### config.mk
export PLATFORM = ihp-sg13g2
export DESIGN_NAME = in_demux_flat
export DESIGN_NICKNAME = d
export VERILOG_FILES = /design/src/rtl/in_demux_if.sv /design/src/rtl/in_demux.sv /design/src/flat_wrapper.sv
export SDC_FILE = /design/constraint.sdc
export NUM_CORES = 1
export LEC_CHECK = 0
export ABC_AREA = 1
export BUFFER_PORTS_ARGS = -buffer_cell sg13g2_buf_4
export CAP_MARGIN = 20
export CELL_PAD_IN_SITES_DETAIL_PLACEMENT = 1
export CELL_PAD_IN_SITES_GLOBAL_PLACEMENT = 1
export CORE_UTILIZATION = 41
export CTS_BUF_LIST = sg13g2_buf_4
export DETAILED_ROUTE_END_ITERATION = 8
export GPL_TIMING_DRIVEN = 0
export PLACE_DENSITY_LB_ADDON = 0.1
export RECOVER_POWER = 25
export SYNTH_ARGS = -nofsm -noshare
export SYNTH_HDL_FRONTEND = slang
export SYNTH_SLANG_ARGS = --single-unit
### constraint.sdc
create_clock -name clk -period 2.82 [get_ports clk]
set_input_delay 0.282 -clock clk [delete_from_list [all_inputs] [get_ports clk]]
set_output_delay 0.282 -clock clk [all_outputs]
set_load 0.01 [all_outputs]
### src/rtl/in_demux_if.sv
// Sample-stream bus between the TDM input source and the frame demultiplexer.
//   In1, in_valid, in_frame          : multiplexed sample stream (source -> demux)
//   Out1..Out3                        : assembled channel samples (demux -> filters)
//   out_valid, sync_err, overrun      : one-cycle status strobes (demux -> filters)
interface in_demux_if #(
    parameter int unsigned IN_W  = 11,
    parameter int unsigned OUT_W = 36
);
    logic signed [IN_W-1:0]  In1;
    logic                    in_valid;
    logic                    in_frame;
    logic signed [OUT_W-1:0] Out1;
    logic signed [OUT_W-1:0] Out2;
    logic signed [OUT_W-1:0] Out3;
    logic                    out_valid;
    logic                    sync_err;
    logic                    overrun;

    modport master (
        output In1, in_valid, in_frame,
        input  Out1, Out2, Out3, out_valid, sync_err, overrun
    );

    modport slave (
        input  In1, in_valid, in_frame,
        output Out1, Out2, Out3, out_valid, sync_err, overrun
    );
endinterface

### src/rtl/in_demux.sv
// TDM input demultiplexer: collects ch1/ch2/ch3 samples from the fast-rate stream,
// widens sfix11_En3 to sfix36_En27, and hands complete frames to the slow-rate
// filter sections through a one-deep frame buffer on the enb_1_3_0 phase.
//   clk        : system clock, rising edge
//   reset      : asynchronous reset, active-high
//   enb        : fast-rate clock enable
//   enb_1_3_0  : slow-rate phase enable, frame hand-off point
//   bus        : slave side of in_demux_if (sample stream in, frame and strobes out)
module in_demux #(
    parameter int unsigned IN_W   = 11,
    parameter int unsigned IN_FL  = 3,
    parameter int unsigned OUT_W  = 36,
    parameter int unsigned OUT_FL = 27
) (
    input  logic        clk,
    input  logic        reset,
    input  logic        enb,
    input  logic        enb_1_3_0,
    in_demux_if.slave   bus
);
    localparam int unsigned SHIFT = OUT_FL - IN_FL;

    logic [1:0]              cnt;
    logic signed [IN_W-1:0]  s1;
    logic signed [IN_W-1:0]  s2;
    logic signed [OUT_W-1:0] f1, f2, f3;
    logic signed [OUT_W-1:0] out1, out2, out3;
    logic                    pending;
    logic                    out_valid_q, sync_err_q, overrun_q;

    logic accept_c, restart_c, complete_c, transfer_c;

    // Exact widening: sign-extend, then align the binary point.
    function automatic logic signed [OUT_W-1:0] widen(input logic signed [IN_W-1:0] x);
        logic signed [OUT_W-1:0] ext;
        ext = OUT_W'(x);
        return ext <<< SHIFT;
    endfunction

    // Per-cycle event decode; everything is qualified by enb.
    always_comb begin
        accept_c   = 1'b0;
        restart_c  = 1'b0;
        complete_c = 1'b0;
        transfer_c = 1'b0;
        accept_c   = enb & bus.in_valid;
        restart_c  = accept_c & bus.in_frame;
        complete_c = accept_c & ~bus.in_frame & (cnt == 2'd2);
        transfer_c = enb & enb_1_3_0 & pending;
    end

    // Slot counter, staging, frame buffer, output registers and strobes.
    always_ff @(posedge clk or posedge reset) begin
        if (reset) begin
            cnt         <= 2'd0;
            s1          <= '0;
            s2          <= '0;
            f1          <= '0;
            f2          <= '0;
            f3          <= '0;
            out1        <= '0;
            out2        <= '0;
            out3        <= '0;
            pending     <= 1'b0;
            out_valid_q <= 1'b0;
            sync_err_q  <= 1'b0;
            overrun_q   <= 1'b0;
        end else begin
            out_valid_q <= transfer_c;
            sync_err_q  <= restart_c & (cnt != 2'd0);
            // A frame completing on a transfer edge replaces a buffer that is being drained.
            overrun_q   <= complete_c & pending & ~transfer_c;

            if (accept_c) begin
                if (bus.in_frame) begin
                    s1  <= bus.In1;
                    cnt <= 2'd1;
                end else begin
                    case (cnt)
                        2'd0: begin
                            s1  <= bus.In1;
                            cnt <= 2'd1;
                        end
                        2'd1: begin
                            s2  <= bus.In1;
                            cnt <= 2'd2;
                        end
                        default: cnt <= 2'd0;
                    endcase
                end
            end

            // Output takes the old buffer contents before the buffer is overwritten.
            if (transfer_c) begin
                out1 <= f1;
                out2 <= f2;
                out3 <= f3;
            end

            if (complete_c) begin
                f1 <= widen(s1);
                f2 <= widen(s2);
                f3 <= widen(bus.In1);
            end

            if (complete_c) begin
                pending <= 1'b1;
            end else if (transfer_c) begin
                pending <= 1'b0;
            end
        end
    end

    assign bus.Out1      = out1;
    assign bus.Out2      = out2;
    assign bus.Out3      = out3;
    assign bus.out_valid = out_valid_q;
    assign bus.sync_err  = sync_err_q;
    assign bus.overrun   = overrun_q;
endmodule
### src/flat_wrapper.sv
// flat-port wrapper written by rule: the top's interface ports become plain ports
module in_demux_flat 
#(
    parameter int unsigned IN_W   = 11,
    parameter int unsigned IN_FL  = 3,
    parameter int unsigned OUT_W  = 36,
    parameter int unsigned OUT_FL = 27
)
  (clk, reset, enb, enb_1_3_0, bus_In1, bus_in_valid, bus_in_frame, bus_Out1, bus_Out2, bus_Out3, bus_out_valid, bus_sync_err, bus_overrun);
  in_demux_if #(.IN_W(IN_W), .OUT_W(OUT_W)) bus_i ();
  input  logic clk;
  input  logic reset;
  input  logic enb;
  input  logic enb_1_3_0;
  input wire logic [$bits(bus_i.In1)-1:0] bus_In1;
  input wire logic [$bits(bus_i.in_valid)-1:0] bus_in_valid;
  input wire logic [$bits(bus_i.in_frame)-1:0] bus_in_frame;
  output wire logic [$bits(bus_i.Out1)-1:0] bus_Out1;
  output wire logic [$bits(bus_i.Out2)-1:0] bus_Out2;
  output wire logic [$bits(bus_i.Out3)-1:0] bus_Out3;
  output wire logic [$bits(bus_i.out_valid)-1:0] bus_out_valid;
  output wire logic [$bits(bus_i.sync_err)-1:0] bus_sync_err;
  output wire logic [$bits(bus_i.overrun)-1:0] bus_overrun;
  assign bus_i.In1 = bus_In1;
  assign bus_i.in_valid = bus_in_valid;
  assign bus_i.in_frame = bus_in_frame;
  assign bus_Out1 = bus_i.Out1;
  assign bus_Out2 = bus_i.Out2;
  assign bus_Out3 = bus_i.Out3;
  assign bus_out_valid = bus_i.out_valid;
  assign bus_sync_err = bus_i.sync_err;
  assign bus_overrun = bus_i.overrun;
  in_demux #(.IN_W(IN_W), .IN_FL(IN_FL), .OUT_W(OUT_W), .OUT_FL(OUT_FL)) u_core (.clk(clk), .reset(reset), .enb(enb), .enb_1_3_0(enb_1_3_0), .bus(bus_i));
endmodule
==> results.ini <==
[route]
route.metal3.wl_um = 7740
drt_iter0_drc = 110
routed_via_density = 4.92
wire_per_inst_um = 24.2
metal2Wirelength_um = 8300
ant_nets = 0
vias = 3297
drt-total-wl_um = 16200
wl_metal4_um = 153
dr.pass1.iters = 4
drc = 0

[placed_design]
placed_cells = 651
gp_congestion = 0.544
place_ws_ps = 1200
dp_hpwl_um = 13100
place_area_um2 = 9190
io_buffers = 55

[clock_tree]
clockBufferDepth = 2
ctsResizeCount = 0
cts_tree = done
cts_root_buf = buf_4
cts_made_buffers = 17
cts_setup_buffers = 0
path_clk_slew_ps = 50
insertion_delay_ps = 290
ctsHoldBuffers = 0
h-tree-depth = 4
clock-sinks = 94

[timing]
min_period_over_period_pct = 50.6
drv_fanout = 1
layout_setup_ws_ps = 1390
worstMarginPinSlew_ps = 243
drv_slew = 0
rsz0062_at_grt = no
fin_skew_ps = 4.04
setup_tns_ps = 0
finalCriticalPeriod_ps = 1430
slew_headroom_pct = 90.3
worst_hold_slack_ps = 177
setup_viol = 0
timing.fmax_mhz = 701
report.final.hold_viol_count = 0

[synthesis]
yosys_warnings = 1
synthDistinctLibCells = 11
yosys-top-cells-area = dfrbpq_1 (61%), nand2_1 (13%), buf_1 (8.9%)
yosys.area.top_type = dfrbpq_1
synth-main-ff-cell = dfrbpq_1
synth_common_cells = nand2_1 (140), dfrbpq_1 (94), buf_1 (93), nand3_1 (69), inv_1 (39)
ys_ff_latch = 94
syn_area_um2 = 7580
ys_seq_area_share_pct = 60.7
synth_top_area_share_pct = 60.7
syn_area_per_cell_um2 = 15.6
synth_most_common_cell = nand2_1
syn_inst = 485

[hold_path]
holdPathEnd = u_core.s1[10]
hold-path-cell-count = 3
hold_path.class = primary input to register
hold_start = bus_In1[10]

[floorplanning]
nWellTaps = 0
rows = 35
die_y_um = 171
initial_core_util_pct = 42.3
die_w_um = 171
die_area_um2 = 29200
core_area_um2 = 17900
num_io_pins = 128

[worst_setup_path]
critical_path_class = primary input to asynchronous set/reset pin
start_kind = primary input
rr_endpoint = u_core.bus.Out3[24]
cp_top_family = buffers and inverters
cp_max_fo = 8
rrSetupSlack_ps = 1460
worstPathRequired_ps = 2930
cp_cell_sequence = dlygate4sd2_1, inv_1, buf_1, buf_1, buf_1, buf_1, buf_1
crit_arrival_ps = 1540
reg2regPathDepth = 7
max_stage_delay_ps = 260
rr_startpoint = u_core.pending
critPathSlowestCell = buf_1
cp_num_buf_inv = 7
end_kind = asynchronous set/reset pin
cpMostUsedCell = buf_1

[job]
maxCapViolCount = 0

[cells_and_area]
final_util_pct = 52.6
fillers = 1276
areaGrowthSynthToFinish_pct = 24.3
finalInstanceArea_um2 = 9430
layoutNonFillerInstCount = 670
fin_nets = 687
n_antenna_cell = 0
drive_above_1_share_pct = 11.0

[grt]
grt_use_total_pct = 7.80
antenna_found_initial = 0
grt_pass1_wl_um = 25300
grt_max_degree = 17
grt_pass1_vias = 3736
grt_overflow = 0

[power_and_ir_drop]
internal-power_mw = 2.74
p_leak_nw = 504
finalPower_mw = 3.41
p_seq_share_pct = 70.2
swShare_pct = 19.6
powerDensity_nw_per_um2 = 362
clockPowerShare_pct = 14.8
p_sw_mw = 0.670
ir_drop_uv = 7950
pwr-share-comb_pct = 15.1

[status]
status = finished, violations left
violations = max-fanout violations

==> sequential cells by signal, summed over array words and instances (netlist names) <==
name                  count
u_core.s2                11
u_core.f1                11
u_core.bus.Out3          11
u_core.bus.out_valid      1
u_core.s1                11
u_core.pending            1
u_core.bus.sync_err       1
u_core.bus.overrun        1
u_core.f3                11
u_core.f2                11
u_core.bus.Out1          11
u_core.bus.Out2          11
u_core.cnt                2
==> how the worst max path moves through the flow <==
stage                   start                   to  cells after the start  slack [ps]
2_1_floorplan           reset  u_core.bus.Out1[24]                      1         710
3_3_place_gp            reset  u_core.bus.Out2[31]                      2          70
3_5_place_dp            reset        u_core.f1[28]                      7        1200
4_1_cts        u_core.pending  u_core.bus.Out3[24]                      7        1470
5_1_grt                 reset        u_core.f1[25]                      7        1270
6_report                reset        u_core.f1[25]                      7        1390
==> cells by family (layout without fill, tap and decap cells) <==
kind of cell           Yosys count  count (layout)  share of synthesized area (%)
and+or+nand+nor                217             217                           22.6
AOI/OAI and AO/OA               34              34                           4.07
buffers and inverters          139             253                           12.5
other                            1              72                         0.0957
DFF                             94              94                           60.7
==> tightest hold or removal path: stages <==
cell	delay [ps]
buf_4	70
nand3_1	40
nand2_1	40
==> power groups by stage <==
stage / combinational [mW] / clock, mW / sequential (mW)
finish: 0.514 / 0.504 / 2.39
global route: 0.592 / 0.567 / 2.42
CTS: 0.519 / 0.520 / 2.40
detailed placement: 0.515 / 0 / 2.43
global placement: 0.482 / 0 / 2.43
floorplan: 0.270 / 0 / 2.41
==> layer usage <==
metal,part of all wire (%),vias to the layer above,track usage (%)
Metal4,0.94,0,0
Metal1,-,1827,-
Metal5,0,-,0
Metal3,48,25,13.0
Metal2,51,1445,18.8
==> area by class of cell <==
cell class	count	area, um2	area share, %
repair buffers	95	1070	11.4
clock inverters	2	10.9	0.115
multi-input cells	251	2020	21.4
plain buffers	100	735	7.80
tie cells	72	523	5.54
clock buffers	17	247	2.62
inverters	39	212	2.25
flip-flops and latches	94	4600	48.9
==> placed cells by master, fill, tap and decap left out, drive strengths merged <==
cell,synthesis,routed
nand2,142,142
nand3,69,69
buf,100,208
o21ai,34,34
nor2,6,6
dfrbpq,94,94
tielo,1,72
inv,39,41
dlygate4sd2,0,4
Power figures use the tool's default switching activity.
